`src/rtl/dlx_mem_arbiter.sv`:
```
// dlx_mem_arbiter
// Shares one single-ported unified memory between the DLX instruction-fetch
// port and the data (MEM-stage) port. Requests are serialised through a
// registered IDLE -> BUSY -> DONE handshake that tolerates any memory latency.
// Data requests normally win. A saturating streak counter bounds how many
// data grants in a row may be made while a fetch is waiting. The combinational
// stall output holds the core while either port is still waiting for its ack.

module dlx_mem_arbiter #(
    parameter int DATA_WIDTH      = 32,
    parameter int INST_ADDR_WIDTH = 20,
    parameter int DATA_ADDR_WIDTH = 32,
    parameter int MEM_ADDR_WIDTH  = 32,
    parameter int MAX_DATA_BURST  = 4
) (
    input  logic                       clk,
    input  logic                       rst_n,

    input  logic                       instr_rd_en,
    input  logic [INST_ADDR_WIDTH-1:0] instr_addr,
    output logic [DATA_WIDTH-1:0]      instr_rdata,
    output logic                       instr_ack,

    input  logic                       data_rd_en,
    input  logic                       data_wr_en,
    input  logic [DATA_ADDR_WIDTH-1:0] data_addr,
    input  logic [DATA_WIDTH-1:0]      data_write,
    output logic [DATA_WIDTH-1:0]      data_rdata,
    output logic                       data_ack,

    output logic                       stall,

    output logic                       mem_req,
    output logic                       mem_we,
    output logic [MEM_ADDR_WIDTH-1:0]  mem_addr,
    output logic [DATA_WIDTH-1:0]      mem_wdata,
    input  logic [DATA_WIDTH-1:0]      mem_rdata,
    input  logic                       mem_ack
);

    typedef enum logic [1:0] {
        IDLE = 2'd0,
        BUSY = 2'd1,
        DONE = 2'd2
    } state_t;

    localparam logic [3:0] BURST_LIMIT = 4'(MAX_DATA_BURST);
    localparam logic [3:0] STREAK_MAX  = 4'hF;

    state_t                      state_q, state_d;
    logic                        owner_data_q, owner_data_d;
    logic [3:0]                  streak_q, streak_d;

    logic                        mem_req_d;
    logic                        mem_we_d;
    logic [MEM_ADDR_WIDTH-1:0]   mem_addr_d;
    logic [DATA_WIDTH-1:0]       mem_wdata_d;
    logic                        instr_ack_d;
    logic                        data_ack_d;
    logic [DATA_WIDTH-1:0]       instr_rdata_d;
    logic [DATA_WIDTH-1:0]       data_rdata_d;

    logic [MEM_ADDR_WIDTH-1:0]   instr_addr_ext;
    logic [MEM_ADDR_WIDTH-1:0]   data_addr_ext;
    logic                        data_req;
    logic                        grant_instr;

    // Fit both requester addresses to the memory address width.
    // Narrower addresses are zero-extended; wider ones keep their low bits.
    generate
        if (MEM_ADDR_WIDTH > INST_ADDR_WIDTH) begin : g_instr_ext
            assign instr_addr_ext = {{(MEM_ADDR_WIDTH-INST_ADDR_WIDTH){1'b0}}, instr_addr};
        end else begin : g_instr_trunc
            assign instr_addr_ext = instr_addr[MEM_ADDR_WIDTH-1:0];
        end

        if (MEM_ADDR_WIDTH > DATA_ADDR_WIDTH) begin : g_data_ext
            assign data_addr_ext = {{(MEM_ADDR_WIDTH-DATA_ADDR_WIDTH){1'b0}}, data_addr};
        end else begin : g_data_trunc
            assign data_addr_ext = data_addr[MEM_ADDR_WIDTH-1:0];
        end
    endgenerate

    // A store wins over a load on the data port, so any enable is a data request.
    // The fetch only wins when data is idle or has used up its burst allowance.
    assign data_req    = data_rd_en | data_wr_en;
    assign grant_instr = instr_rd_en & (~data_req | (streak_q == BURST_LIMIT));

    // The stall drops in the same cycle as the matching ack, before the requester updates.
    assign stall = (instr_rd_en & ~instr_ack) | (data_req & ~data_ack);

    // Next-state and next-register values. The mem_* bus holds its value
    // unless a grant or completion changes it. The acks default low so each
    // one is a single-cycle pulse.
    always_comb begin
        state_d       = state_q;
        owner_data_d  = owner_data_q;
        streak_d      = streak_q;
        mem_req_d     = mem_req;
        mem_we_d      = mem_we;
        mem_addr_d    = mem_addr;
        mem_wdata_d   = mem_wdata;
        instr_ack_d   = 1'b0;
        data_ack_d    = 1'b0;
        instr_rdata_d = instr_rdata;
        data_rdata_d  = data_rdata;

        unique case (state_q)
            IDLE: begin
                if (instr_rd_en | data_req) begin
                    state_d   = BUSY;
                    mem_req_d = 1'b1;
                    if (grant_instr) begin
                        owner_data_d = 1'b0;
                        mem_we_d     = 1'b0;
                        mem_addr_d   = instr_addr_ext;
                        mem_wdata_d  = '0;
                        streak_d     = '0;
                    end else begin
                        owner_data_d = 1'b1;
                        mem_we_d     = data_wr_en;
                        mem_addr_d   = data_addr_ext;
                        mem_wdata_d  = data_write;
                        if (instr_rd_en) begin
                            streak_d = (streak_q == STREAK_MAX) ? streak_q : streak_q + 4'd1;
                        end else begin
                            streak_d = '0;
                        end
                    end
                end
            end

            BUSY: begin
                if (mem_ack) begin
                    state_d   = DONE;
                    mem_req_d = 1'b0;
                    mem_we_d  = 1'b0;
                    if (owner_data_q) begin
                        data_ack_d = 1'b1;
                        if (!mem_we) begin
                            data_rdata_d = mem_rdata;
                        end
                    end else begin
                        instr_ack_d   = 1'b1;
                        instr_rdata_d = mem_rdata;
                    end
                end
            end

            DONE: begin
                state_d = IDLE;
            end

            default: begin
                state_d = IDLE;
            end
        endcase
    end

    // State and output registers. An asynchronous reset clears everything
    // at once, and an interrupted memory cycle is simply dropped.
    always_ff @(posedge clk or negedge rst_n) begin
        if (!rst_n) begin
            state_q      <= IDLE;
            owner_data_q <= 1'b0;
            streak_q     <= '0;
            mem_req      <= 1'b0;
            mem_we       <= 1'b0;
            mem_addr     <= '0;
            mem_wdata    <= '0;
            instr_ack    <= 1'b0;
            data_ack     <= 1'b0;
            instr_rdata  <= '0;
            data_rdata   <= '0;
        end else begin
            state_q      <= state_d;
            owner_data_q <= owner_data_d;
            streak_q     <= streak_d;
            mem_req      <= mem_req_d;
            mem_we       <= mem_we_d;
            mem_addr     <= mem_addr_d;
            mem_wdata    <= mem_wdata_d;
            instr_ack    <= instr_ack_d;
            data_ack     <= data_ack_d;
            instr_rdata  <= instr_rdata_d;
            data_rdata   <= data_rdata_d;
        end
    end

endmodule

```
`config.mk`:
```
export PLATFORM = ihp-sg13g2
export DESIGN_NAME = dlx_mem_arbiter
export DESIGN_NICKNAME = d
export VERILOG_FILES = /design/src/rtl/dlx_mem_arbiter.sv
export SDC_FILE = /design/constraint.sdc
export NUM_CORES = 1
export LEC_CHECK = 0
export ABC_AREA = 1
export BUFFER_PORTS_ARGS = -buffer_cell sg13g2_buf_2
export CORE_MARGIN = 24
export CORE_UTILIZATION = 42
export CTS_BUF_LIST = sg13g2_buf_4
export DETAILED_ROUTE_END_ITERATION = 8
export GPL_TIMING_DRIVEN = 0
export HOLD_SLACK_MARGIN = 0.03
export PLACE_DENSITY = 0.73
export SLEW_MARGIN = 25
export SYNTH_ARGS = -nofsm -noshare
export SYNTH_HDL_FRONTEND = slang
export SYNTH_SLANG_ARGS = --single-unit
export TNS_END_PERCENT = 5
```
`constraint.sdc`:
```
create_clock -name clk -period 1.2 [get_ports clk]
set_input_delay 0.36 -clock clk [delete_from_list [all_inputs] [get_ports clk]]
set_output_delay 0.36 -clock clk [all_outputs]
set_load 0.02 [all_outputs]
```
Word-level counts from Yosys, hierarchy flattened
Cells that the tools add are included.
{ "op_classes": {"addsub": 1, "n_eq_ne": 6, "muxes": 21, "n_bitwise": 12, "reduce_logical": 8} }
{ "ops": {"columns": ["cell", "n"], "rows": [
  ["two-way mux 32 bit", 2],
  ["two-way mux 4 bit", 3],
  ["two-way mux 1 bit", 11],
  ["AND reduction 3 bit", 3],
  ["inverter 1 bit", 5],
  ["adder 4 x 1 -> 4 bit, second input constant", 1],
  ["equality test 4 x 3 -> 1 bit, second input constant", 1],
  ["equality test 4 bit, second input constant", 1],
  ["two-way mux 2 bit", 2],
  ["inequality test 2 bit, second input constant", 2],
  ["bitwise OR 1 bit", 4],
  ["case mux 1 bit (2 select lines)", 2],
  ["case mux 2 bit (2 select lines)", 1],
  ["AND reduction 2 bit", 2],
  ["AND reduction 4 bit", 1],
  ["bitwise AND 1 bit", 3],
  ["inequality test 3 bit, second input constant", 1],
  ["equality test 2 x 1 -> 1 bit, second input constant", 1],
  ["logical NOT 2 bit", 1],
  ["nonzero test 2 bit", 1]
]} }
{ "totals": {"regBits": 139, "inputBits": 122, "out_inout_bits": 133, "word_cells": 59} }

Depth between registers and ports, before layout
Gate-level depths: netlist of run 1.
{ "logic_depth": {"ltp_word": 7, "depth_mapped": 9, "depth_no_buf": 8} }

Worst setup path before layout of run 1
OpenSTA, ideal clock, no wires.
{ "synth_timing": {"path_type": "input to output", "start": "in instr_rd_en", "end": "out stall", "t_arrival_ps": 738, "t_required_ps": 840, "setup_slack_ps": 102, "path_stages": 4, "path_buffers": 2, "cell_sequence": "buf_8 > buf_1 > nand2b_1 > o21ai_1"} }
{ "synth_between": {"elab_chain_len": 2} }
{ "synth_rtl": {"columns": ["item", "line", "rtl"], "rows": [
  ["start: declaration", "19", "input logic instr_rd_en,"],
  ["bitwise AND 1 bit", "90", "assign stall = (instr_rd_en & ~instr_ack) | (data_req & ~data_ack);"],
  ["bitwise OR 1 bit", "90", null],
  ["end: declaration", "31", "output logic stall,"]
]} }
No other way between the ends.

Worst setup path in the final report of run 1
Ends and elaborated chain as after synthesis.

==> out/qor.csv, run 1 <==
metric,value,unit
Hold WS,0.124,ns
fin crit period,1.21,ns
final setup fails,1,
Synth Warn #,1,
ranking of synthesized cells by area,"dfrbpq_1, nand2_1, o21ai_1",
register clock-pin slew on the reported worst setup and hold paths,0.04,ns
routed wire length,29.5,mm
Crit Path Category,in -> out,
data required time of the critical path,0.84,ns
via count,5406,
vias in the first global route,5849,
Core Area,25800,sq um
Initial Utilization,43.3,%
initial antenna violation count,0,
Max Freq,825,MHz
DIE WIDTH,211,um
# diodes,0,
Antenna Nets Post-Route,0,
max-fanout violation count,1,
post-synthesis cell type count,23,
clk_skew,0.00942,ns
Clock Power Share,14.5,%
dpl hpwl,23.6,mm
share of the synthesized area in the top cell type,60.9,%
hold path startpoint,mem_ack,
DIE AREA,44600,sq um
number of remaining DRC errors,0,
register share of total power,52.1,%
worst setup path start,instr_rd_en,
cell with the most instances after synthesis,nand2_1,
P_int,13.4,mW
Synth Cell Area,11200,sq um
RSZ-0062 raised after global routing,true,
Hold Path Class,in -> reg,
fill count,1412,
cts hold-fix bufs,0,
Synth Register Bits,139,
period utilization,101,%
clock sink count,139,
area used by multi-input combinational logic,2960,sq um
H-tree depth,5,
"area leader, netlist",dfrbpq_1,
switching power,5.55,mW
Cell Pwr Density,1270,nW/um^2
Synth Flop Type,dfrbpq_1,
CTS tree,built,
die height,211,um
flip-flop and latch area,6820,sq um
status,"finished, violations left",
failing checks,"fanout limit, setup timing",
# Taps,0,
Syn Inst Count,658,
layout cell share with drive strength beyond 1,36.8,%
Startpoint Class,primary input,
register area share after synthesis,60.9,%
Reg2Reg Launch Point,state_q[0],
Clk Tree Root Cell,buf_4,
GP Congestion,0.603,
First DRT Iteration DRCs,218,
I/O Buffers,253,
Vias/cell,5.22,
total congestion overflow,0,
Final Net Count,1148,
GR Util All Layers,8.56,%
Final Non-Filler Cells,1035,
Final Hold Viols,0,
"Slew Viols, Final",0,
CP Capture Type,output port,
CP max FO,8,
switching part of the total,29.4,%
Area Growth Syn to Fin,33.5,%
I/O pin count,255,
Max-Cap Viols,0,
min setup slack post-route,-0.0123,ns
largest net degree at the start of global routing,17,
clock buffer count from CTS,49,
top post-synthesis cells by count,"nand2_1, dfrbpq_1, inv_1",
"Clk Latency, worst-skew pair",0.39,ns
Overall Power,18.9,mW
Relative slew margins,90.2,%
Syn Area/Cell,17.0,sq um
first-pass GRT wire length,42.5,mm
syn_nets,780,
WL per Instance,28.5,um
combinational power share,33.4,%
placed cells,969,
Peak VDD IR,0.0329,V
worst-margin pin slew,0.245,ns
arrival time worst endpoint,0.85,ns
setup TNS,-0.0123,ns
row count,42,
LEAKAGE,784,nW
TritonRoute pass-1 iters,4,
Clock Tree Buf Depth,3,
[logic make-up after synthesis]
logic type,Yosys count,share of synthesized area (%)
compound gates,115,9.41
flops,139,60.9
xor+xnor,1,0.130
simple gates,241,16.9
buf+inv,162,12.6
[routing by layer]
layer   global-route usage [%]  part of all wire, %  routed length [um]  vias to the layer above
Metal2                    18.6                   48               14300                     2468
Metal4                       0                 0.61                 180                        4
Metal3                    15.8                   51               15000                       38
Metal1                       -                    -                   -                     2896
Metal5                       0                0.075                  22                        -
[state kept, by name (all words and copies together), names as in the netlist]
signal and cells:
mem_wdata 32, data_ack 1, instr_ack 1, owner_data_q 1, mem_we 1, mem_addr 32
mem_req 1, state_q 2, instr_rdata 32, streak_q 4, data_rdata 32
[placed cells by master, fill, tap and decap left out]
cell type,count
nor2_1,35
buf_2,271
nand2b_1,2
dfrbpq_2,4
buf_8,18
nor2_2,5
nor2b_1,2
nand4_1,3
a21oi_1,33
inv_4,1
inv_2,2
a21o_1,1
dfrbpq_1,135
xnor2_1,1
nand2_2,5
a21oi_2,1
buf_1,40
nand3_1,45
nand2b_2,1
nand2_1,143
o21ai_1,80
buf_4,68
inv_1,134
buf_16,5
[power by group through the flow]
stage / Clock [mW] / Combinational, mW / Sequential, mW
3_3_place_gp: 0 / 5.83 / 9.87
4_1_cts: 2.79 / 6.29 / 9.85
2_1_floorplan: 0 / 2.21 / 10.9
6_report: 2.74 / 6.31 / 9.84
3_5_place_dp: 0 / 6.17 / 9.86
5_1_grt: 3.02 / 6.82 / 9.99
[path summary, 6_finish.rpt]
| kind | slack, ns | end | cells after the start |
|---|---|---|---|
| setup / recovery | -0.01 | stall | 6 |
| hold / removal | 0.12 | state_q[0] | 2 |
| setup reg to reg | 0.07 | mem_addr[9] | 9 |
| hold reg to reg | 0.29 | data_rdata[5] | 2 |
| max in group asynchronous | 0.11 | data_rdata[12] | 5 |
| min in group asynchronous | 0.52 | mem_wdata[29] | 3 |
[through the flow]
| stage | setup slack, ns | utilization (%) | cell area [sq um] |
|---|---|---|---|
| floorplan | 0.102 | - | 11200 |
| global placement | -1.14 | 52.2 | 13500 |
| detailed placement | -0.503 | 53.8 | 13900 |
| CTS | -0.0396 | 57.3 | 14800 |
| global route | -0.0747 | 57.7 | 14900 |
| finish | -0.0123 | 57.7 | 14900 |
[final cells by class]
class / instances / share of cell area, %
clock buffer: 49 / 4.77
buffer: 36 / 4.83
multi-input combinational: 357 / 19.8
timing repair buffer: 317 / 19.8
inverter: 126 / 4.66
sequential: 139 / 45.7
clock inverter: 11 / 0.401
[repair_timing]
item | CTS | global route
gates resized for setup | 39 | 14
setup buffers | 2 | 4
endpoints found under the setup margin | 115 | 86
pin swaps | 2 | 6
hold endpoints to repair | 0 | 0
[worst max-delay path, stage by stage]
cell      delay (ns)
buf_8           0.06
buf_2           0.10
buf_8           0.09
nand2b_1        0.06
o21ai_1         0.05
buf_2           0.13
(Power assumes the default switching activity.)
==> run 2: changes to the inputs <==
PLACE_DENSITY = 0.8   (was 0.73)
==> run 2 against run 1 <==
  * The flow still finishes with violations (fanout limit, setup timing)
  * Cell area about the same
  * Non-clock buffer count unchanged
  * Die area unchanged
  * Critical path depth is the same
  * Clock skew about the same
  * Clock-buffer cell count unchanged
  * Sequential share of layout area decreased by 0.051 points
  * Via count grew 1.7%
  * Critical endpoint unchanged
  * Largest cell class unchanged
==> out/qor.csv, run 2 (synthesis results as in run 1) <==
metric,value,unit,change
I/O pin count,255,,unchanged
layout cell share with drive strength beyond 1,36.9,%,+0.097 points
vias in the first global route,5842,,-0.12%
area used by multi-input combinational logic,2960,sq um,+0.12%
Initial Utilization,43.3,%,unchanged
final setup fails,1,,unchanged
clock buffer count from CTS,49,,unchanged
Relative slew margins,89.2,%,-1.1 points
data required time of the critical path,0.84,ns,about the same
fill count,1410,,-0.14%
fin crit period,1.21,ns,-0.00132 ns
largest net degree at the start of global routing,17,,unchanged
WL per Instance,28.4,um,-0.24%
Clk Tree Root Cell,buf_4,,
CTS tree,built,,
Max Freq,826,MHz,+0.11%
"commonest non-fill, non-tap cell in the layout",buf_2,,
Core Area,25800,sq um,unchanged
most frequent cells in the layout,"buf_2, nand2_1, dfrbpq_1",,
TritonRoute pass-1 iters,4,,unchanged
placed cells,971,,+0.21%
"Slew Viols, Final",0,,unchanged
status,"finished, violations left",,
clk_skew,0.00946,ns,+0.0000344 ns
Final Net Count,1148,,unchanged
CP Capture Type,output port,,
CP max stage cell,buf_2,,
number of remaining DRC errors,0,,unchanged
Startpoint Class,primary input,,
flip-flop and latch area,6810,sq um,about the same
min setup slack post-route,-0.0109,ns,+0.00132 ns
dpl hpwl,23.7,mm,+0.20%
die height,211,um,unchanged
DIE AREA,44600,sq um,unchanged
total congestion overflow,0,,unchanged
first-pass GRT wire length,42.8,mm,+0.81%
register clock-pin slew on the reported worst setup and hold paths,0.04,ns,about the same
H-tree depth,5,,unchanged
LEAKAGE,783,nW,-0.13%
max-fanout violation count,1,,unchanged
row count,42,,unchanged
Crit Path Category,in -> out,,
"slowest stage delay, CP",0.14,ns,about the same
WL Metal3,14.6,mm,-2.9%
WL Metal2,14.5,mm,+1.9%
Clock Tree Buf Depth,3,,unchanged
via count,5497,,+1.7%
First DRT Iteration DRCs,231,,+6.0%
# Taps,0,,unchanged
# diodes,0,,unchanged
Cell Pwr Density,1260,nW/um^2,-0.21%
Hold WS,0.137,ns,+0.0128 ns
worst reg2reg setup slack,0.08,ns,about the same
Vias/cell,5.31,,+1.7%
Area Growth Syn to Fin,33.6,%,about the same
Max-Cap Viols,0,,unchanged
cts hold-fix bufs,0,,unchanged
clock sink count,139,,unchanged
Hold Path Class,in -> reg,,
Routed Metal4 length,283,um,+57%
arrival time worst endpoint,0.85,ns,about the same
Final Hold Viols,0,,unchanged
initial antenna violation count,0,,unchanged
period utilization,101,%,-0.11 points
"Clk Latency, worst-skew pair",0.38,ns,about the same
"Critical Path, Cell by Cell",buf_8 > buf_2 > buf_8 > nand2b_1 > o21ai_1 > buf_2,,
Peak VDD IR,0.0116,V,-65%
setup TNS,-0.0109,ns,+0.00132 ns
worst-margin pin slew,0.272,ns,+0.0271 ns
RSZ-0062 raised after global routing,true,,
GR Util All Layers,8.57,%,+0.011 points
failing checks,"fanout limit, setup timing",,
I/O Buffers,253,,unchanged
routed wire length,29.4,mm,-0.24%
DIE WIDTH,211,um,unchanged
Antenna Nets Post-Route,0,,unchanged
GP Congestion,0.609,,+1.0%
CP max FO,8,,unchanged
Final Non-Filler Cells,1035,,unchanged
## run 2: power by group
part	switching (mW)	total [mW]	internal (mW)
Sequential	0.696	9.86	9.16
Combinational	3.62	6.29	2.67
Clock	1.22	2.73	1.51
Total	5.53	18.9	13.3
## run 2: final cells by class
cell class | count | area share, %
inverter | 126 | 4.65
buffer | 36 | 4.82
timing repair buffer | 317 | 19.9
clock buffer | 49 | 4.76
clock inverter | 11 | 0.401
sequential | 139 | 45.6
multi-input combinational | 357 | 19.8
## run 2: metal layers
| metal | up-vias | GRT usage [%] | part of all wire, % |
|---|---|---|---|
| Metal4 | 0 | 0 | 0.96 |
| Metal5 | - | 0 | 0 |
| Metal2 | 2552 | 19.2 | 49 |
| Metal1 | 2890 | - | - |
| Metal3 | 55 | 15.4 | 50 |
## run 2: worst paths after layout
kind / start / endpoint / cells past startpoint
max: instr_rd_en / stall / 6
min: mem_ack / state_q[0] / 2
max reg2reg: state_q[0] / mem_addr[11] / 9
min reg2reg: data_rdata[5] / data_rdata[5] / 2
max in group asynchronous: rst_n / instr_rdata[20] / 5
min in group asynchronous: rst_n / instr_rdata[25] / 3
## run 2: per-stage QoR
| stage | instance area, sq um | power, mW | utilization [%] | setup WS, ns |
|---|---|---|---|---|
| floorplan | 11200 | 13.1 | - | 0.102 |
| global placement | 13500 | 15.7 | 52.2 | -1.11 |
| detailed placement | 13900 | 16.0 | 53.8 | -0.484 |
| CTS | 14800 | 18.9 | 57.3 | -0.0112 |
| global route | 14900 | 19.8 | 57.8 | -0.0569 |
| finish | 14900 | 18.9 | 57.8 | -0.0109 |
## run 2: repair_timing
item,CTS,global route
pin swaps,1,2
endpoints found under the setup margin,116,100
setup buffers,0,4
gates resized for setup,37,21
## run 2: worst max-delay path, delay by kind of cell
family / cells / cell delay (ns)
AO/OA/AOI/OAI: 1 / 0.05
buffers and inverters: 4 / 0.38
AND/OR/NAND/NOR: 1 / 0.06
